This design was run with a modified .lib file in place of the original IHP SG13G2 PDK's. Gate delays, capacitances and power were changed (see the excerpt below), so these are not the results of the original IHP SG13G2. The PDK's .lef, .gds and wire RC files are unchanged.

$ cat src/rtl/spi_master_ram_ctrl_pkg.sv
// Shared command encodings, FSM states and frame sizing for the SPI RAM master.
// Latency: none (types/constants only); backpressure: not applicable.
package spi_master_ram_ctrl_pkg;

    typedef enum logic [1:0] {
        CMD_WR_ADDR = 2'b00,
        CMD_WR_DATA = 2'b01,
        CMD_RD_ADDR = 2'b10,
        CMD_RD_DATA = 2'b11
    } cmd_e;

    typedef enum logic [2:0] {
        ST_IDLE,
        ST_SEL,
        ST_SHIFT_OUT,
        ST_WAIT_RD,
        ST_SHIFT_IN,
        ST_GAP
    } state_e;

    localparam int CMD_W     = 2;
    localparam int FRAME_LEN = 10;

    // One counter serves every phase, so it must reach the longest terminal count.
    function automatic int cnt_width(input int data_w, input int rd_wait, input int gap);
        int m;
        m = FRAME_LEN;
        if (CMD_W + data_w > m) m = CMD_W + data_w;
        if (rd_wait > m)        m = rd_wait;
        if (gap > m)            m = gap;
        return $clog2(m + 1);
    endfunction

endpackage

$ cat src/rtl/spi_master_ram_ctrl_if.sv
// Host-side request/response bundle of the SPI RAM master.
// Latency: wires only; backpressure: start is ignored while busy is high.
interface spi_master_ram_ctrl_if #(
    parameter int DATA_W = 8
) ();
    logic              start;
    logic [1:0]        cmd;
    logic [DATA_W-1:0] tx_data;
    logic              busy;
    logic              done;
    logic [DATA_W-1:0] rx_data;
    logic              rx_valid;

    modport master (output start, cmd, tx_data, input busy, done, rx_data, rx_valid);
    modport slave  (input start, cmd, tx_data, output busy, done, rx_data, rx_valid);
endinterface

$ cat src/rtl/spi_master_ram_ctrl_shift_reg.sv
// Parallel-load, left-shift register with serial input; MSB is the serial output.
// Latency: one cycle per load/shift; backpressure: none, load wins over shift.
module spi_shift_reg #(
    parameter int W = 8
) (
    input  logic         clk,
    input  logic         rst,
    input  logic         load,
    input  logic [W-1:0] din,
    input  logic         shift,
    input  logic         sin,
    output logic [W-1:0] q
);

    always_ff @(posedge clk) begin
        if (rst) begin
            q <= '0;
        end else if (load) begin
            q <= din;
        end else if (shift) begin
            q <= {q[W-2:0], sin};
        end
    end

endmodule

$ cat src/rtl/spi_master_ram_ctrl.sv
// SPI master framing {cmd,tx_data} onto SS_n/MOSI and reading a byte back from MISO for cmd 11.
// Latency: done 11+GAP edges after start (writes), 18+RD_WAIT+GAP (read-data); start ignored while busy.
module spi_master_ram_ctrl
    import spi_master_ram_ctrl_pkg::*;
#(
    parameter int DATA_W  = 8,
    parameter int RD_WAIT = 2,
    parameter int GAP     = 1
) (
    input  logic                  clk,
    input  logic                  rst,
    spi_master_ram_ctrl_if.slave  host,
    output logic                  SS_n,
    output logic                  MOSI,
    input  logic                  MISO
);

    localparam int TX_W = CMD_W + DATA_W;
    localparam int CW   = cnt_width(DATA_W, RD_WAIT, GAP);

    state_e            state;
    cmd_e              cmd_q;
    logic [CW-1:0]     cnt;
    logic              busy_q;
    logic              done_q;
    logic              rxv_q;
    logic [DATA_W-1:0] rx_q;
    logic [TX_W-1:0]   tx_q;
    logic [DATA_W-1:0] rx_sr;
    logic              tx_load;
    logic              tx_shift;
    logic              rx_shift;
    logic              unused_tx;

    assign unused_tx = ^tx_q[TX_W-2:0];

    always_comb begin
        tx_load  = (state == ST_IDLE) && host.start;
        tx_shift = (state == ST_SEL) || ((state == ST_SHIFT_OUT) && (cnt != CW'(TX_W)));
        // First MISO sample is taken on the edge that leaves WAIT_RD.
        rx_shift = ((state == ST_WAIT_RD) && (cnt == CW'(RD_WAIT - 1))) || (state == ST_SHIFT_IN);
    end

    spi_shift_reg #(.W(TX_W)) u_tx_sr (
        .clk   (clk),
        .rst   (rst),
        .load  (tx_load),
        .din   ({host.cmd, host.tx_data}),
        .shift (tx_shift),
        .sin   (1'b0),
        .q     (tx_q)
    );

    spi_shift_reg #(.W(DATA_W)) u_rx_sr (
        .clk   (clk),
        .rst   (rst),
        .load  (1'b0),
        .din   ('0),
        .shift (rx_shift),
        .sin   (MISO),
        .q     (rx_sr)
    );

    always_ff @(posedge clk) begin
        if (rst) begin
            state  <= ST_IDLE;
            cmd_q  <= CMD_WR_ADDR;
            cnt    <= '0;
            SS_n   <= 1'b1;
            MOSI   <= 1'b0;
            busy_q <= 1'b0;
            done_q <= 1'b0;
            rxv_q  <= 1'b0;
            rx_q   <= '0;
        end else begin
            done_q <= 1'b0;
            rxv_q  <= 1'b0;
            case (state)
                ST_IDLE: begin
                    if (host.start) begin
                        cmd_q  <= cmd_e'(host.cmd);
                        SS_n   <= 1'b0;
                        MOSI   <= host.cmd[1];
                        busy_q <= 1'b1;
                        state  <= ST_SEL;
                    end
                end
                ST_SEL: begin
                    MOSI  <= tx_q[TX_W-1];
                    cnt   <= CW'(1);
                    state <= ST_SHIFT_OUT;
                end
                ST_SHIFT_OUT: begin
                    if (cnt == CW'(TX_W)) begin
                        MOSI <= 1'b0;
                        cnt  <= '0;
                        if (cmd_q == CMD_RD_DATA) begin
                            state <= ST_WAIT_RD;
                        end else begin
                            SS_n  <= 1'b1;
                            state <= ST_GAP;
                        end
                    end else begin
                        MOSI <= tx_q[TX_W-1];
                        cnt  <= cnt + 1'b1;
                    end
                end
                ST_WAIT_RD: begin
                    if (cnt == CW'(RD_WAIT - 1)) begin
                        cnt   <= CW'(1);
                        state <= ST_SHIFT_IN;
                    end else begin
                        cnt <= cnt + 1'b1;
                    end
                end
                ST_SHIFT_IN: begin
                    if (cnt == CW'(DATA_W - 1)) begin
                        cnt   <= '0;
                        SS_n  <= 1'b1;
                        state <= ST_GAP;
                    end else begin
                        cnt <= cnt + 1'b1;
                    end
                end
                ST_GAP: begin
                    if (cnt == CW'(GAP - 1)) begin
                        cnt    <= '0;
                        busy_q <= 1'b0;
                        done_q <= 1'b1;
                        state  <= ST_IDLE;
                        if (cmd_q == CMD_RD_DATA) begin
                            rxv_q <= 1'b1;
                            rx_q  <= rx_sr;
                        end
                    end else begin
                        cnt <= cnt + 1'b1;
                    end
                end
                default: state <= ST_IDLE;
            endcase
        end
    end

    assign host.busy     = busy_q;
    assign host.done     = done_q;
    assign host.rx_valid = rxv_q;
    assign host.rx_data  = rx_q;

endmodule

$ cat src/flat_wrapper.sv
// flat-port wrapper written by rule: the top's interface ports become plain ports
module spi_master_ram_ctrl_flat import spi_master_ram_ctrl_pkg::*;
#(
    parameter int DATA_W  = 8,
    parameter int RD_WAIT = 2,
    parameter int GAP     = 1
)
  (clk, rst, SS_n, MOSI, MISO, host_start, host_cmd, host_tx_data, host_busy, host_done, host_rx_data, host_rx_valid);
  spi_master_ram_ctrl_if #(.DATA_W(DATA_W)) host_i ();
  input  logic clk;
  input  logic rst;
  output logic SS_n;
  output logic MOSI;
  input  logic MISO;
  input wire logic [$bits(host_i.start)-1:0] host_start;
  input wire logic [$bits(host_i.cmd)-1:0] host_cmd;
  input wire logic [$bits(host_i.tx_data)-1:0] host_tx_data;
  output wire logic [$bits(host_i.busy)-1:0] host_busy;
  output wire logic [$bits(host_i.done)-1:0] host_done;
  output wire logic [$bits(host_i.rx_data)-1:0] host_rx_data;
  output wire logic [$bits(host_i.rx_valid)-1:0] host_rx_valid;
  assign host_i.start = host_start;
  assign host_i.cmd = host_cmd;
  assign host_i.tx_data = host_tx_data;
  assign host_busy = host_i.busy;
  assign host_done = host_i.done;
  assign host_rx_data = host_i.rx_data;
  assign host_rx_valid = host_i.rx_valid;
  spi_master_ram_ctrl #(.DATA_W(DATA_W), .RD_WAIT(RD_WAIT), .GAP(GAP)) u_core (.clk(clk), .rst(rst), .host(host_i), .SS_n(SS_n), .MOSI(MOSI), .MISO(MISO));
endmodule
$ cat config.mk
export PLATFORM = ihp-sg13g2
export DESIGN_NAME = spi_master_ram_ctrl_flat
export DESIGN_NICKNAME = d
export VERILOG_FILES = /design/src/rtl/spi_master_ram_ctrl_pkg.sv /design/src/rtl/spi_master_ram_ctrl_if.sv /design/src/rtl/spi_master_ram_ctrl_shift_reg.sv /design/src/rtl/spi_master_ram_ctrl.sv /design/src/flat_wrapper.sv
export SDC_FILE = /design/constraint.sdc
export NUM_CORES = 1
export LEC_CHECK = 0
export BUFFER_PORTS_ARGS = -buffer_cell sg13g2_buf_2
export CORE_MARGIN = 20
export CORE_UTILIZATION = 34
export CTS_CLUSTER_DIAMETER = 100
export DETAILED_ROUTE_END_ITERATION = 16
export GPL_TIMING_DRIVEN = 0
export LIB_FILES = /design/modified/sg13g2_stdcell_typ_1p20V_25C.lib
export PLACE_DENSITY_LB_ADDON = 0.2
export SETUP_SLACK_MARGIN = 0.2
export SYNTH_ARGS = -nofsm -noshare
export SYNTH_HDL_FRONTEND = slang
export SYNTH_SLANG_ARGS = --single-unit
$ cat constraint.sdc
create_clock -name clk -period 1.65 [get_ports clk]
set_clock_uncertainty 0.15 [all_clocks]
set_input_delay 0.2475 -clock clk [delete_from_list [all_inputs] [get_ports clk]]
set_output_delay 0.2475 -clock clk [all_outputs]
set_load 0.01 [all_outputs]
$ cat ihp-sg13g2_excerpts/config.mk
# Some lines of ihp-sg13g2/config.mk
# A value set with ?= is a default, which the design's own settings replace.
export DONT_USE_CELLS += \
sg13g2_lgcp_1 \
sg13g2_sighold \
sg13g2_slgcp_1 \
sg13g2_dfrbp_2
export CORE_MARGIN ?= 17.5
export PLACE_DENSITY ?= 0.65
export MIN_ROUTING_LAYER    ?= Metal2
export MAX_ROUTING_LAYER    ?= Metal5
$ cat ihp-sg13g2_excerpts/tech.lef
# Some lines of ihp-sg13g2/lef/sg13g2_tech.lef
LAYER Metal1
  TYPE ROUTING ;
  DIRECTION HORIZONTAL ;
  PITCH 0.42 ;
  WIDTH 0.16 ;
END Metal1
LAYER Metal2
  TYPE ROUTING ;
  DIRECTION VERTICAL ;
  PITCH 0.48 ;
  WIDTH 0.20 ;
END Metal2
LAYER Metal3
  TYPE ROUTING ;
  DIRECTION HORIZONTAL ;
  PITCH 0.42 ;
  WIDTH 0.20 ;
END Metal3
LAYER Metal4
  TYPE ROUTING ;
  DIRECTION VERTICAL ;
  PITCH 0.48 ;
  WIDTH 0.20 ;
END Metal4
LAYER Metal5
  TYPE ROUTING ;
  DIRECTION HORIZONTAL ;
  PITCH 0.42 ;
  WIDTH 0.20 ;
END Metal5
# Some lines of ihp-sg13g2/lef/sg13g2_stdcell.lef
SITE CoreSite
  CLASS CORE ;
  SIZE 0.48 BY 3.78 ;
END CoreSite
$ cat ihp-sg13g2_excerpts/setRC.tcl
# Some lines of ihp-sg13g2/setRC.tcl
# kohm/um and pF/um, for estimates until the routed wires are extracted.
set_layer_rc -layer Metal2 -resistance 2.53519E-03 -capacitance 1.69121E-04
set_layer_rc -layer Metal3 -resistance 1.54329E-03 -capacitance 1.82832E-04
set_layer_rc -layer Metal4 -resistance 6.31424E-04 -capacitance 1.66454E-04
set_layer_rc -layer Metal5 -resistance 6.84051E-04 -capacitance 8.57431E-05
set_wire_rc -signal -resistance 2.07259E-03 -capacitance 1.73072E-04
set_wire_rc -clock -resistance 2.48603E-03 -capacitance 1.44812E-04
$ cat ihp-sg13g2_excerpts/modified/cells.lib
/* modified .lib: these are not the original PDK's values */
/* Excerpt of the modified library that the flow read. It holds, for a selection of cell families,
   the type with the most total area after synthesis of the first run. Some cells of the worst setup
   path after layout of the first run are included. Some of that path's arcs have their delay table,
   with only the index points near the path's slews and loads. Where several tables fit an arc's
   edges, the slowest sets its delay; tables that set no delay on this path are left out. The other
   tables are samples, cut to their first index points. Other cells, attributes and tables are
   omitted. */
/* /design/modified/sg13g2_stdcell_typ_1p20V_25C.lib (modified) */
library (sg13g2_stdcell_typ_1p20V_25C) {
  delay_model : table_lookup;
  capacitive_load_unit (1,pf);
  leakage_power_unit : "1pW";
  time_unit : "1ns";
  voltage_unit : "1V";
  nom_voltage : 1.2;
  power_lut_template (POWER_7x7ds1) {
    variable_1 : input_transition_time;
    variable_2 : total_output_net_capacitance;
  }
  lu_table_template (TIMING_DELAY_7x7ds1) {
    variable_1 : input_net_transition;
    variable_2 : total_output_net_capacitance;
  }
  power_lut_template (passive_POWER_7x1ds1) {
    variable_1 : input_transition_time;
  }
  cell (sg13g2_a21oi_1) {
    area : 9.072;
    cell_leakage_power : 46.9356;
    pin (Y) {
      direction : "output";
      function : "!((A1*A2)+B1)";
      max_capacitance : 0.3;
      timing () {
        related_pin : "A1";
        timing_sense : negative_unate;
        timing_type : combinational;
        cell_rise (TIMING_DELAY_7x7ds1) {
          index_1 ("0.0186, 0.0966, 0.174");
          index_2 ("0.001, 0.0234");
          values ( \
            "0.0258006, 0.0982867", \
            "0.0399563, 0.116139", \
            "0.0477051, 0.131149" \
          );
        }
      }
    }
    pin (A1) {
      direction : "input";
      capacitance : 0.00382768;
    }
    pin (A2) {
      direction : "input";
      capacitance : 0.00387285;
    }
    pin (B1) {
      direction : "input";
      capacitance : 0.00365543;
    }
  }
  cell (sg13g2_and2_1) {
    area : 9.072;
    cell_leakage_power : 96.327;
    pin (X) {
      direction : "output";
      function : "(A*B)";
      max_capacitance : 0.3;
      timing () {
        related_pin : "A";
        timing_sense : positive_unate;
        timing_type : combinational;
        cell_rise (TIMING_DELAY_7x7ds1) {
          index_1 ("0.0186, 0.0966, 0.174");
          index_2 ("0.001, 0.0234, 0.039");
          values ( \
            "0.0510491, 0.104013, 0.137664", \
            "0.0758351, 0.129549, 0.163141", \
            "0.0921005, 0.14645, 0.180217" \
          );
        }
      }
    }
    pin (A) {
      direction : "input";
      capacitance : 0.00315277;
    }
    pin (B) {
      direction : "input";
      capacitance : 0.00314479;
    }
  }
  cell (sg13g2_buf_1) {
    area : 7.2576;
    cell_leakage_power : 81.6346;
    pin (X) {
      direction : "output";
      function : "A";
      max_capacitance : 0.3;
      timing () {
        related_pin : "A";
        timing_sense : positive_unate;
        timing_type : combinational;
        cell_rise (TIMING_DELAY_7x7ds1) {
          index_1 ("0.0186, 0.0966");
          index_2 ("0.039, 0.0648");
          values ( \
            "0.0842122, 0.122334", \
            "0.102224, 0.140286" \
          );
        }
      }
    }
    pin (A) {
      direction : "input";
      capacitance : 0.00264817;
    }
  }
  cell (sg13g2_buf_2) {
    area : 9.072;
    pin (X) {
      direction : "output";
      function : "A";
      max_capacitance : 0.6;
      timing () {
        related_pin : "A";
        timing_sense : positive_unate;
        timing_type : combinational;
        cell_fall (TIMING_DELAY_7x7ds1) {
          index_1 ("0.0186, 0.0966, 0.174");
          index_2 ("0.001, 0.0468");
          values ( \
            "0.0323553, 0.064961", \
            "0.0515842, 0.084879", \
            "0.0642265, 0.0985307" \
          );
        }
      }
    }
    pin (A) {
      direction : "input";
      capacitance : 0.00306453;
    }
  }
  cell (sg13g2_dfrbpq_1) {
    area : 48.9888;
    cell_leakage_power : 331.835;
    pin (Q) {
      direction : "output";
      function : "IQ";
      max_capacitance : 0.3;
      timing () {
        related_pin : "CLK";
        timing_sense : non_unate;
        timing_type : rising_edge;
        cell_fall (TIMING_DELAY_7x7ds1) {
          index_1 ("0.0186, 0.0966");
          index_2 ("0.001, 0.0234");
          values ( \
            "0.0817711, 0.110833", \
            "0.101704, 0.130832" \
          );
        }
      }
    }
    pin (CLK) {
      direction : "input";
      capacitance : 0.00321283;
      internal_power () {
        rise_power (passive_POWER_7x1ds1) {
          index_1 ("0.0186, 0.0966, 0.174");
          values ( \
            "0.00916884, 0.00884821, 0.00887013" \
          );
        }
      }
    }
    pin (D) {
      direction : "input";
      capacitance : 0.00164676;
    }
    pin (RESET_B) {
      direction : "input";
      capacitance : 0.00590053;
    }
    ff (IQ,IQN) {
      clear : "RESET_B'";
      clocked_on : "CLK";
      next_state : "D";
    }
  }
  cell (sg13g2_inv_1) {
    area : 5.4432;
    cell_leakage_power : 23.3112;
    pin (Y) {
      direction : "output";
      function : "!(A)";
      max_capacitance : 0.3;
      timing () {
        related_pin : "A";
        timing_sense : negative_unate;
        timing_type : combinational;
        cell_rise (TIMING_DELAY_7x7ds1) {
          index_1 ("0.0186, 0.0966, 0.174");
          index_2 ("0.001, 0.0234, 0.039");
          values ( \
            "0.0191252, 0.0789541, 0.119167", \
            "0.0370451, 0.118462, 0.160278", \
            "0.0459971, 0.149758, 0.19645" \
          );
        }
      }
    }
    pin (A) {
      direction : "input";
      capacitance : 0.00395708;
    }
  }
  cell (sg13g2_mux2_1) {
    area : 18.144;
    cell_leakage_power : 108.389;
    pin (X) {
      direction : "output";
      function : "(!S*A0)+(S*A1)";
      max_capacitance : 0.3;
      timing () {
        related_pin : "S";
        timing_sense : negative_unate;
        timing_type : combinational;
        when : "(A0 * !A1)";
        cell_fall (TIMING_DELAY_7x7ds1) {
          index_1 ("0.0186, 0.0966, 0.174");
          index_2 ("0.001, 0.0234");
          values ( \
            "0.131677, 0.19445", \
            "0.163392, 0.226097", \
            "0.183603, 0.246195" \
          );
        }
      }
      internal_power () {
        related_pin : "S";
        rise_power (POWER_7x7ds1) {
          index_1 ("0.0186, 0.0966");
          index_2 ("0.001, 0.0234");
          values ( \
            "0.00726142, 0.0075659", \
            "0.00718834, 0.00747738" \
          );
        }
      }
    }
    pin (A0) {
      direction : "input";
      capacitance : 0.00283616;
    }
    pin (A1) {
      direction : "input";
      capacitance : 0.0029423;
    }
    pin (S) {
      direction : "input";
      capacitance : 0.00515132;
    }
  }
  cell (sg13g2_nand2_1) {
    area : 7.2576;
    cell_leakage_power : 34.9356;
    pin (Y) {
      direction : "output";
      function : "!(A*B)";
      max_capacitance : 0.3;
      timing () {
        related_pin : "A";
        timing_sense : negative_unate;
        timing_type : combinational;
        cell_rise (TIMING_DELAY_7x7ds1) {
          index_1 ("0.0186, 0.0966");
          index_2 ("0.001, 0.0234, 0.039");
          values ( \
            "0.0165841, 0.063408, 0.0949701", \
            "0.0319051, 0.0945445, 0.127232" \
          );
        }
      }
      internal_power () {
        related_pin : "B";
        rise_power (POWER_7x7ds1) {
          index_1 ("0.0186, 0.0966");
          index_2 ("0.001, 0.0234, 0.039");
          values ( \
            "0.00163043, 0.00175375, 0.00173312", \
            "0.00150292, 0.00163996, 0.00164431" \
          );
        }
      }
    }
    pin (A) {
      direction : "input";
      capacitance : 0.00291479;
    }
    pin (B) {
      direction : "input";
      capacitance : 0.0030079;
    }
  }
  cell (sg13g2_nor2_1) {
    area : 7.2576;
    cell_leakage_power : 45.6079;
    pin (Y) {
      direction : "output";
      function : "!(A+B)";
      max_capacitance : 0.3;
      timing () {
        related_pin : "B";
        timing_sense : negative_unate;
        timing_type : combinational;
        cell_rise (TIMING_DELAY_7x7ds1) {
          index_1 ("0.0186, 0.0966, 0.174");
          index_2 ("0.001, 0.0234");
          values ( \
            "0.0223295, 0.105767", \
            "0.0367405, 0.128008", \
            "0.0445247, 0.148963" \
          );
        }
      }
    }
    pin (A) {
      direction : "input";
      capacitance : 0.0040441;
    }
    pin (B) {
      direction : "input";
      capacitance : 0.00388235;
    }
  }
  cell (sg13g2_o21ai_1) {
    area : 9.072;
    cell_leakage_power : 50.656;
    pin (Y) {
      direction : "output";
      function : "!((A1+A2)*B1)";
      max_capacitance : 0.3;
      timing () {
        related_pin : "A1";
        timing_sense : negative_unate;
        timing_type : combinational;
        cell_rise (TIMING_DELAY_7x7ds1) {
          index_1 ("0.0186, 0.0966");
          index_2 ("0.001, 0.0234");
          values ( \
            "0.062831, 0.210209", \
            "0.0896274, 0.24067" \
          );
        }
      }
    }
    pin (A1) {
      direction : "input";
      capacitance : 0.0047876;
    }
    pin (A2) {
      direction : "input";
      capacitance : 0.00474365;
    }
    pin (B1) {
      direction : "input";
      capacitance : 0.00455767;
    }
  }
  cell (sg13g2_or3_1) {
    area : 12.7008;
    cell_leakage_power : 47.55;
    pin (X) {
      direction : "output";
      function : "(A+B+C)";
      max_capacitance : 0.3;
      timing () {
        related_pin : "A";
        timing_sense : positive_unate;
        timing_type : combinational;
        cell_rise (TIMING_DELAY_7x7ds1) {
          index_1 ("0.0186, 0.0966");
          index_2 ("0.001, 0.0234, 0.039");
          values ( \
            "0.0426072, 0.08725, 0.116099", \
            "0.0695917, 0.114495, 0.143317" \
          );
        }
      }
    }
    pin (A) {
      direction : "input";
      capacitance : 0.0031909;
    }
    pin (B) {
      direction : "input";
      capacitance : 0.00310898;
    }
    pin (C) {
      direction : "input";
      capacitance : 0.00295579;
    }
  }
  cell (sg13g2_tiehi) {
    area : 7.2576;
    cell_leakage_power : 24.9684;
    pin (L_HI) {
      direction : "output";
      function : "1";
    }
  }
}
Results with the modified .lib:
Cells and area after synthesis of the first run, for the excerpt's cell types
{"cell_type": "dfrbpq_1", "n": 40, "area_um2": 1959.6}
{"cell_type": "mux2_1", "n": 15, "area_um2": 272.2}
{"cell_type": "nand2_1", "n": 31, "area_um2": 225.0}
{"cell_type": "nor2_1", "n": 30, "area_um2": 217.7}
{"cell_type": "a21oi_1", "n": 20, "area_um2": 181.4}
{"cell_type": "o21ai_1", "n": 16, "area_um2": 145.2}
{"cell_type": "buf_1", "n": 11, "area_um2": 79.8}
{"cell_type": "and2_1", "n": 7, "area_um2": 63.5}
{"cell_type": "buf_2", "n": 3, "area_um2": 27.2}
{"cell_type": "inv_1", "n": 4, "area_um2": 21.8}
{"cell_type": "or3_1", "n": 1, "area_um2": 12.7}
{"cell_type": "tiehi", "n": 1, "area_um2": 7.3}
{"cell_type": "types not in the excerpt (15)", "n": 66, "area_um2": 687.4}
{"cell_type": "total", "n": 245, "area_um2": 3900.7}

Cell delays on the worst setup path of the routed design of the first run
Extracted parasitics: loads include the wires, and delays are computed at the effective capacitance, not at the whole load.
{"block": "layout_launch", "path_kind": "register to register", "launch_clock_arrival_ns": 0.1154}
{"cell_type": "dfrbpq_1", "pins": "CLK to Q", "edge_in_out": "rise to fall", "input_wire_delay_ns": 0.0000, "input_transition_ns": 0.0240, "output_load_pF": 0.0036, "arc_delay_ns": 0.0865}
{"cell_type": "buf_2", "pins": "A to X", "edge_in_out": "fall to fall", "input_wire_delay_ns": 0.0000, "input_transition_ns": 0.0113, "output_load_pF": 0.0134, "arc_delay_ns": 0.0393}
{"cell_type": "buf_1", "pins": "A to X", "edge_in_out": "fall to fall", "input_wire_delay_ns": 0.0001, "input_transition_ns": 0.0172, "output_load_pF": 0.0424, "arc_delay_ns": 0.0787}
{"cell_type": "nor2_1", "pins": "A to Y", "edge_in_out": "fall to rise", "input_wire_delay_ns": 0.0008, "input_transition_ns": 0.0720, "output_load_pF": 0.0243, "arc_delay_ns": 0.1256}
{"cell_type": "and2_1", "pins": "A to X", "edge_in_out": "rise to rise", "input_wire_delay_ns": 0.0003, "input_transition_ns": 0.1337, "output_load_pF": 0.0144, "arc_delay_ns": 0.1158}
{"cell_type": "buf_2", "pins": "A to X", "edge_in_out": "rise to rise", "input_wire_delay_ns": 0.0002, "input_transition_ns": 0.0548, "output_load_pF": 0.0229, "arc_delay_ns": 0.0567}
{"cell_type": "buf_1", "pins": "A to X", "edge_in_out": "rise to rise", "input_wire_delay_ns": 0.0001, "input_transition_ns": 0.0303, "output_load_pF": 0.0510, "arc_delay_ns": 0.1039}
{"cell_type": "mux2_1", "pins": "S to X", "edge_in_out": "rise to fall", "input_wire_delay_ns": 0.0013, "input_transition_ns": 0.1126, "output_load_pF": 0.0042, "arc_delay_ns": 0.1765}
{"cell_type": "nor2_1", "pins": "B to Y", "edge_in_out": "fall to rise", "input_wire_delay_ns": 0.0000, "input_transition_ns": 0.0357, "output_load_pF": 0.0050, "arc_delay_ns": 0.0408}
{"cell_type": "nor3_1", "pins": "C to Y", "edge_in_out": "rise to fall", "input_wire_delay_ns": 0.0000, "input_transition_ns": 0.0401, "output_load_pF": 0.0044, "arc_delay_ns": 0.0245}
{"block": "layout_capture", "arrival_time_ns": 0.9666, "required_ns": 1.5528, "path_slack_ns": 0.5862}

Results with the modified .lib:
==> results of run 1 <==
tightest hold or removal path, cell delays in order (launching register included):
cell      delay (ns)
dfrbpq_1        0.09
nand2_1         0.02
a21oi_1         0.03
routing by layer:
metal / up-vias / part of all wire / GRT usage
Metal4: 0 / 0.013 / 0
Metal3: 18 / 0.44 / 0.07556
Metal1: 1005 / - / -
Metal5: - / 0 / 0
Metal2: 800 / 0.55 / 0.1250
path summary, 6_finish.rpt:
check	from	endpoint	slack (ns)	cells after the start
min	u_core.host.rx_data[4]	u_core.host.rx_data[4]	0.008	2
max	u_core.state[0]	u_core.u_tx_sr.q[6]	0.59	9
min reg2reg	u_core.host.rx_data[4]	u_core.host.rx_data[4]	0.008	2
max reg2reg	u_core.state[0]	u_core.u_tx_sr.q[6]	0.59	9
final cells by class:
type	instances	area [um^2]
Fill cell	701	6223
Timing Repair Buffer	40	337.5
Clock buffer	9	130.6
Tie cell	40	290.3
Buffer	17	150.6
Sequential cell	40	1960
Inverter	4	21.77
Multi-Input combinational cell	183	1762
synth_stat cells (all sizes together):
library cell  count  area (um^2)
tiehi             1        7.258
mux2             15        272.2
nor2b            12        108.9
nor4              2        21.77
nand3             4        36.29
nor3             17        161.5
o21ai            16        145.2
dfrbpq           40         1960
and4              1        14.52
or3               1        12.70
and3              3        38.10
nand2b            9        81.65
nand2            33        246.8
nor2             30        217.7
or2               1        9.072
a21oi            21        196.0
inv               4        21.77
buf              17        150.6
a22oi             6        65.09
a21o              1        12.70
and2              7        63.50
a221oi            4        58.06
through the flow:
| step | instance area [um^2] | util | instances | setup WS, ns | total power, mW |
|---|---|---|---|---|---|
| 2_1_floorplan | 4184 | - | 284 | 0.7276 | 1.593 |
| 3_3_place_gp | 4420 | 0.4064 | 310 | 0.6062 | 1.699 |
| 5_1_grt | 4652 | 0.4278 | 333 | 0.5085 | 2.229 |
| 3_5_place_dp | 4521 | 0.4157 | 324 | 0.5051 | 1.727 |
| 4_1_cts | 4652 | 0.4278 | 333 | 0.5706 | 2.128 |
| 6_report | 4652 | 0.4278 | 333 | 0.5862 | 2.110 |
layout by cell type, fill, tap and decap left out, types with 12 or more instances in the layout:
| cell | n |
|---|---|
| buf_1 | 25 |
| o21ai_1 | 16 |
| nor2b_1 | 12 |
| a21oi_1 | 20 |
| buf_4 | 12 |
| mux2_1 | 15 |
| tiehi | 40 |
| nor3_1 | 16 |
| dfrbpq_1 | 40 |
| buf_2 | 29 |
| nor2_1 | 30 |
| nand2_1 | 31 |
cell families (layout without fill, tap and decap cells):
logic type	Yosys count	in the layout
and+or+nand+nor	120	120
AOI/OAI and AO/OA	48	48
DFF	40	40
buffers and inverters	21	70
muxes	15	15
other	1	40
state kept, by name, indices dropped and copies added (netlist names), 2 cells and up:
signal,flops
u_core.cnt,4
u_core.u_tx_sr.q,10
u_core.cmd_q,2
u_core.host.rx_data,8
u_core.state,3
u_core.u_rx_sr.q,8
power by group:
part           switching [mW]  internal [mW]  total [mW]
Sequential             0.0440           1.21        1.25
Clock                   0.238          0.151       0.390
Combinational           0.320          0.150       0.469
==> metrics, run 1 <==
status=finished clean; hold-fix buffers at CTS=0; Tot GR Track Use=0.04862; flops & latches, synth=40; WL per Instance=22.06 um; TritonCTS clock tree=done; required time of the critical path=1.55 ns; max-fanout violation count=0; Metal3 WL=3229 um; vias per cell=5.474; # DRC=0; Via Count=1823; Final Max Slew Viols=0; Finish-stage setup viols=0; share of layout cells above drive strength 1=0.1351; worst slew pin tran=0.1802 ns; H-Tree Depth=3; multiplexer share of the synthesized area=0.06977; # rows=27; Initial Utilization=0.3587; clock sink total=40; power per standard cell area=453.5 nW/um^2; CP Launch Type=register; die width=147.1 um; Yosys cell types=27; GR Overflow Total=0; setup bufs post-CTS=0; CP Class=register to register; crit path cell chain=buf_2 > buf_1 > nor2_1 > and2_1 > buf_2 > buf_1 > mux2_1 > nor2_1 > nor3_1; slowest cell delay on critical path=0.18 ns; DRT Pass-1 Iters=4; largest net degree at the start of global routing=9; compound-cell area share of the yosys netlist=0.1223; # IOs=27; slowest CP cell=mux2_1; vias in the first global route=1901; RD Place Congestion=0.4909; clk buf depth=2; synth warn=1; Starting DRT DRC Count=93; clk slew on worst S/H paths=0.02 ns; Worst Setup End Kind=register; crit share post-route=0.6447; Die Span Y=147.1 um; detailed placement HPWL=5598 um; post-route setup TNS=0 ns; P&R area growth vs syn=19.26%; number of diodes=0; VDD IR max=3948 uV; Gate Count Post-Synth=245; Resized cells post-CTS=0; relative slew slack=0.9281; simple-gate portion of the synthesized area=0.2595; XOR/XNOR share of the synthesized area=0; crit path max fanout=8; insertion delay to the later sink of the worst-skew pair=0.12 ns; max cap viols=0; Post-Syn Area=3901 um^2; largest family of logic cells by synthesized area=simple AND/OR/NAND/NOR gates; proportion of synthesized chip area in sequential cells=0.5024; Buf/Inv on CP=4; Max Clock Freq=940.0 MHz; NumNets Final=349; Metal2 wire length=4018 um; die area=21640 um^2; Antenna Nets Post-Route=0; CP top delay family=simple AND/OR/NAND/NOR gates; RSZ-0062 raised after global routing=false; Metal4 wire len=99 um; worst path arrival time=0.97 ns; routed wire length=7347 um; final hold violations=0; Root Buffer=buf_4; core area=10880 um^2; tap cell count=0; CTS Buf Count=9; initial antenna violation count=0; hold_ws=0.007804 ns; PortBufs=26; first-pass GRT wire length=11710 um; min Tclk post-route=1.064 ns; hold crit path type=register to register; Leakage=181.4 nW; Post-Syn Area per Cell=15.92 um^2
Power figures use the tool's default switching activity.
==> run 2, diff against run 1 <==
- clock period: 1.65 -> 0.9 ns (I/O delays scaled with it)
Results with the modified .lib:
==> run 2 against run 1 <==
Net effect: cell count grew 19%; first-iteration DRC count is 100% higher; sequential share of layout area down 9.5 points; cell area rose by 30%; global-route usage is 0.64 points higher; power grew 130%.
==> metrics, run 2 (synthesis results as in run 1) <==
max FFs per register=10 (unchanged); crit share post-route=0.9935 (+0.3488); routed wire length=9483 um (+29%); final core utilization=0.5551 (+0.1273); clock power share=0.171 (-0.014); PortBufs=26 (unchanged); Sw Ratio=0.3030 (+0.01784); Metal3 WL=3921 um (+21%); share of layout cells above drive strength 1=0.3409 (+0.2058); # IOs=27 (unchanged); Starting DRT DRC Count=186 (+100%); vias in the first global route=2222 (+17%); total power=4.834 mW (+130%); DRT Pass-1 Iters=4 (unchanged); slowest CP cell=dfrbpq_1; Finish-stage setup viols=0 (unchanged); detailed placement HPWL=5673 um (+1.3%); sw power=1.464 mW (+140%); core area=10880 um^2 (unchanged); status=finished clean; max-fanout violation count=0 (unchanged); WL per Instance=23.95 um (+8.5%); GR Overflow Total=0 (unchanged); Die Span Y=147.1 um (unchanged); worst slew pin tran=0.1395 ns (-0.04069 ns); Final Max Slew Viols=0 (unchanged); # DRC=0 (unchanged); H-Tree Depth=3 (unchanged); clk slew on worst S/H paths=0.03 ns (about the same); worst path arrival time=0.79 ns (-0.18 ns); # rows=27 (unchanged); logic gate share of total power=0.353 (+0.131); max cap viols=0 (unchanged); Internal Power=3.369 mW (+120%); VDD IR max=8384 uV (+110%); final hold violations=0 (unchanged); vias per cell=5.583 (+2.0%); slowest cell delay on critical path=0.09 ns (-0.09 ns); power per standard cell area=800.7 nW/um^2 (+77%); Buf/Inv on CP=10 (+6); Crit path top cell by count=buf_2; P&R area growth vs syn=54.74%; die width=147.1 um (unchanged); Fillers=593 (-15%); Metal4 wire len=920 um (+830%); TritonCTS clock tree=done; Post-Layout Cell Count=396 (+19%); CTS Buf Count=9 (unchanged); Worst Setup End Kind=register; insertion delay to the later sink of the worst-skew pair=0.12 ns (about the same); Metal2 wire length=4641 um (+16%); largest net degree at the start of global routing=9 (unchanged); CP Launch Type=register; Root Buffer=buf_4; final worst-path setup slack=0.005806 ns (-0.5804 ns); required time of the critical path=0.80 ns (-0.75 ns); crit path cell chain=buf_2 > buf_8 > buf_16 > nor2_2 > buf_1 > buf_1 > buf_2 > buf_2 > buf_2 > buf_2 > buf_2 > and2_1 > o21ai_1 > a21oi_1; most frequent cells in the layout=buf_1 (48), tiehi (40), buf_2 (39); NumNets Final=405 (+16%); tap cell count=0 (unchanged); Placement Setup Slack=-0.1105 ns (-0.6155 ns); Max Clock Freq=1118 MHz (+19%); Initial Utilization=0.3587 (unchanged); hold crit path type=register to register; CP Class=register to register; clk buf depth=2 (unchanged); crit path max fanout=4 (-4); Leakage=169.2 nW (-6.7%); sequential power share=0.476 (-0.117); clock sink total=40 (unchanged); most common cell after layout, fill and taps aside=buf_1; Via Count=2211 (+21%); CP top delay family=buffers and inverters; RD Place Congestion=0.4785 (-2.5%); number of diodes=0 (unchanged); first-pass GRT wire length=13460 um (+15%); relative slew slack=0.9443 (+0.01623); placed cell count=324 (unchanged); RSZ-0062 raised after global routing=true; Tot GR Track Use=0.05502 (+0.006391); post-route setup TNS=0 ns (unchanged); most flop-heavy register=u_core.u_tx_sr.q; Antenna Nets Post-Route=0 (unchanged); initial antenna violation count=0 (unchanged); die area=21640 um^2 (unchanged); min Tclk post-route=0.8942 ns (-0.1696 ns)
==> run 2: cell type report <==
type | count | area [um^2] | area share
flip-flops and latches | 40 | 1969 | 0.3261
multi-input cells | 183 | 1965 | 0.3255
tie cells | 40 | 290.3 | 0.04809
plain buffers | 17 | 284.9 | 0.04719
inverters | 4 | 48.99 | 0.008115
clock buffers | 16 | 181.4 | 0.03006
repair buffers | 96 | 1297 | 0.2149
==> run 2: power groups by stage <==
| stage | Clock [mW] | Combinational, mW | Sequential (mW) |
|---|---|---|---|
| final | 0.827 | 1.71 | 2.30 |
| after global routing | 0.927 | 1.82 | 2.31 |
| after CTS | 0.851 | 1.27 | 2.29 |
| after detailed placement | 0 | 0.890 | 2.31 |
| after global placement | 0 | 0.854 | 2.31 |
| after floorplan | 0 | 0.663 | 2.29 |
==> run 2: timing repair <==
| item | CTS | global route |
|---|---|---|
| gates resized for setup | 67 | 54 |
| pin swaps | 25 | 34 |
| hold buffers | 4 | 0 |
| hold endpoints to repair | 5 | 0 |
| setup endpoints to repair | 39 | 40 |
| setup buffers | 41 | 11 |
==> run 2: stage by stage <==
| stage | hold WS (ns) | area, um^2 |
|---|---|---|
| 5_1_grt | 0.01321 | 6037 |
| 3_3_place_gp | 0.006670 | 4478 |
| 4_1_cts | 0.003712 | 5530 |
| 6_report | 0.01061 | 6037 |
| 3_5_place_dp | 0.006167 | 4580 |
| 2_1_floorplan | -0.0006990 | 4242 |
==> run 2: final timing paths <==
path	startpoint	endpoint	slack (ns)	cells after the start
setup / recovery	u_core.state[0]	u_core.cnt[3]	0.006	14
hold / removal	u_core.host.rx_data[1]	u_core.host.rx_data[1]	0.01	2
setup reg to reg	u_core.state[0]	u_core.cnt[3]	0.006	14
hold reg to reg	u_core.host.rx_data[1]	u_core.host.rx_data[1]	0.01	2
==> run 2: tightest hold or removal path, cell delays in order (launching register included) <==
cell and delay (ns):
dfrbpq_1 0.09, nand2_2 0.02, a21oi_2 0.03
==> run 2: routing by layer <==
| metal | up-vias | global-route usage | part of all wire |
|---|---|---|---|
| Metal1 | 1129 | - | - |
| Metal2 | 978 | 0.1404 | 0.49 |
| Metal3 | 104 | 0.08529 | 0.41 |
| Metal4 | 0 | 0.001284 | 0.097 |
| Metal5 | - | 0 | 0 |
==> run 3, diff against run 2 <==
--- a/config.mk
+++ b/config.mk
@@ -8,2 +8,4 @@
 export BUFFER_PORTS_ARGS = -buffer_cell sg13g2_buf_2
+export CELL_PAD_IN_SITES_DETAIL_PLACEMENT = 2
+export CELL_PAD_IN_SITES_GLOBAL_PLACEMENT = 2
 export CORE_MARGIN = 20
--- a/constraint.sdc
+++ b/constraint.sdc
@@ -4,2 +4,2 @@
 set_output_delay 0.135 -clock clk [all_outputs]
-set_load 0.01 [all_outputs]
+set_load 0.05 [all_outputs]
Results with the modified .lib:
==> run 3 against run 2 <==
Net effect: the run now ends with setup timing unresolved; hold slack better by 0.0012 ns; clock power up 12%; first-iteration DRC count up 25%; worst setup slack lost 0.093 ns; cell count rose by 8.1%; critical path depth shrank 4; non-clock buffer count rose by 32; clock-buffer cell count did not move; fmax decreased by 9.4%; sequential cell count unchanged; register-to-register slack worse by 0.09 ns; power up 11%; critical path type unchanged; critical endpoint is now u_core.u_rx_sr.q[5].
==> metrics, run 3 (synthesis results as in run 1) <==
status=finished with violations; failing checks=setup timing; insertion delay to the later sink of the worst-skew pair=0.13 ns (about the same); tap cell count=0 (unchanged); # DRC=0 (unchanged); R2R depth=10 (-4); placed instance area=4580 um^2 (unchanged); die width=147.1 um (unchanged); clk buf depth=2 (unchanged); routed wire length=17040 um (+80%); H-Tree Depth=3 (unchanged); most frequent cells in the layout=buf_1 (64), buf_2 (50), tiehi (40); Metal2 wire length=9417 um (+100%); Antenna Nets Post-Route=0 (unchanged); worst setup path start=u_core.state[1]; detailed placement HPWL=6573 um (+16%); hold_ws=0.01180 ns (+0.001190 ns); crit share post-route=1.097 (+0.1034); Starting DRT DRC Count=233 (+25%); largest net degree at the start of global routing=9 (unchanged); Finish-stage setup viols=24 (+24); NumNets Final=437 (+7.9%); Worst Setup End Kind=register; worst path arrival time=0.90 ns (+0.11 ns); number of diodes=0 (unchanged); Initial Utilization=0.3587 (unchanged); Max Used Layer=Metal4; power per standard cell area=838.4 nW/um^2 (+4.7%); Leakage=162.0 nW (-4.3%); max cap viols=0 (unchanged); Max Clock Freq=1013 MHz (-9.4%); core area=10880 um^2 (unchanged); Worst Hold Path Cells=2 (unchanged); PortBufs=26 (unchanged); final hold violations=0 (unchanged); worst slew pin tran=0.1605 ns (+0.02100 ns); TritonCTS clock tree=done; vias per cell=6.248 (+12%); VDD IR max=7829 uV (-6.6%); min-delay src=u_core.u_rx_sr.q[6]; # rows=27 (unchanged); clock sink total=40 (unchanged); CP Launch Type=register; DRT Pass-1 Iters=4 (unchanged); clk slew on worst S/H paths=0.04 ns (about the same); vias in the first global route=2516 (+13%); Die Span Y=147.1 um (unchanged); RSZ-0062 raised after global routing=true; CTS Buf Count=9 (unchanged); die area=21640 um^2 (unchanged); design area=6376 um^2 (+5.6%); most flop-heavy register=u_core.u_tx_sr.q; initial antenna violation count=0 (unchanged); first-pass GRT wire length=19300 um (+43%); max-fanout violation count=0 (unchanged); most common cell after layout, fill and taps aside=buf_1; hold crit path type=register to register; Worst R2R End=u_core.u_rx_sr.q[5]; # IOs=27 (unchanged); required time of the critical path=0.81 ns (about the same); Metal3 WL=6623 um (+69%); Worst Hold End=u_core.host.rx_data[6]; min Tclk post-route=0.9872 ns (+0.09305 ns); relative slew slack=0.9360 (-0.008376); RD Place Congestion=0.4715 (-1.5%); final worst-path setup slack=-0.08724 ns (-0.09305 ns); GR Overflow Total=0 (unchanged); share of layout cells above drive strength 1=0.3715 (+0.03059); max FFs per register=10 (unchanged); Final Max Slew Viols=0 (unchanged); Via Count=2674 (+21%); Tot GR Track Use=0.08225 (+0.02723); FF-to-FF setup slack=-0.09 ns (-0.09 ns); P&R area growth vs syn=63.44%; crit path max fanout=8 (+4); Metal4 wire len=1000 um (+8.7%); Root Buffer=buf_4; WL per Instance=39.82 um (+66%); CP Class=register to register; r2r startpoint=u_core.state[1]
run 3: what timing repair did:
item                                    in CTS  in global routing
setup buffers                               59                 26
hold buffers                                 3                  0
gates resized for setup                     87                 58
endpoints found under the setup margin      39                 40
hold endpoints to repair                     4                  0
pin swaps                                   39                 26
run 3: critical path, stage by stage (launching register included):
cell and delay [ns]:
dfrbpq_2 0.11, buf_8 0.04, buf_16 0.04, buf_4 0.04, nor2_2 0.05, buf_1 0.06
nand2_2 0.04, o21ai_1 0.06, buf_4 0.09, mux2_1 0.18, nor2b_1 0.07
run 3: through the flow:
step / cells / setup TNS, ns / power, mW / util / setup WS (ns)
global placement: 310 / -0.3798 / 3.211 / 0.4117 / -0.05219
floorplan: 284 / 0 / 2.991 / - / 0.07482
global route: 428 / -1.826 / 5.532 / 0.5863 / -0.1281
detailed placement: 324 / -2.367 / 3.271 / 0.4211 / -0.1315
CTS: 402 / 0 / 4.598 / 0.5259 / 0.02777
finish: 428 / -0.7407 / 5.345 / 0.5863 / -0.08724
run 3: per-layer routing:
metal	track usage	vias up
Metal2	0.2251	1370
Metal4	0.0006420	0
Metal3	0.1169	120
Metal5	0	-
Metal1	-	1184
run 3: worst max-delay path by stage:
stage                           to  slack (ns)  depth (start not counted)
2_1_floorplan  u_core.u_rx_sr.q[6]        0.07                          6
3_3_place_gp   u_core.u_rx_sr.q[7]       -0.05                          6
3_5_place_dp   u_core.u_tx_sr.q[2]       -0.13                          9
4_1_cts        u_core.u_rx_sr.q[0]        0.03                          8
5_1_grt        u_core.u_rx_sr.q[5]       -0.13                         10
6_report       u_core.u_rx_sr.q[5]       -0.09                         10
run 3: area by class of cell:
cell class / count / area (um^2)
tie: 40 / 290.3
sequential: 40 / 1970
buffer: 17 / 284.9
inverter: 4 / 48.99
timing repair buffer: 128 / 1620
fill: 659 / 4500
multi-input combinational: 183 / 1980
clock buffer: 16 / 181.4
run 3: power breakdown:
part	switching, mW	internal, mW	total (mW)
Sequential	0.110	2.22	2.33
Clock	0.580	0.346	0.926
Combinational	1.23	0.868	2.09
Total	1.92	3.43	5.35
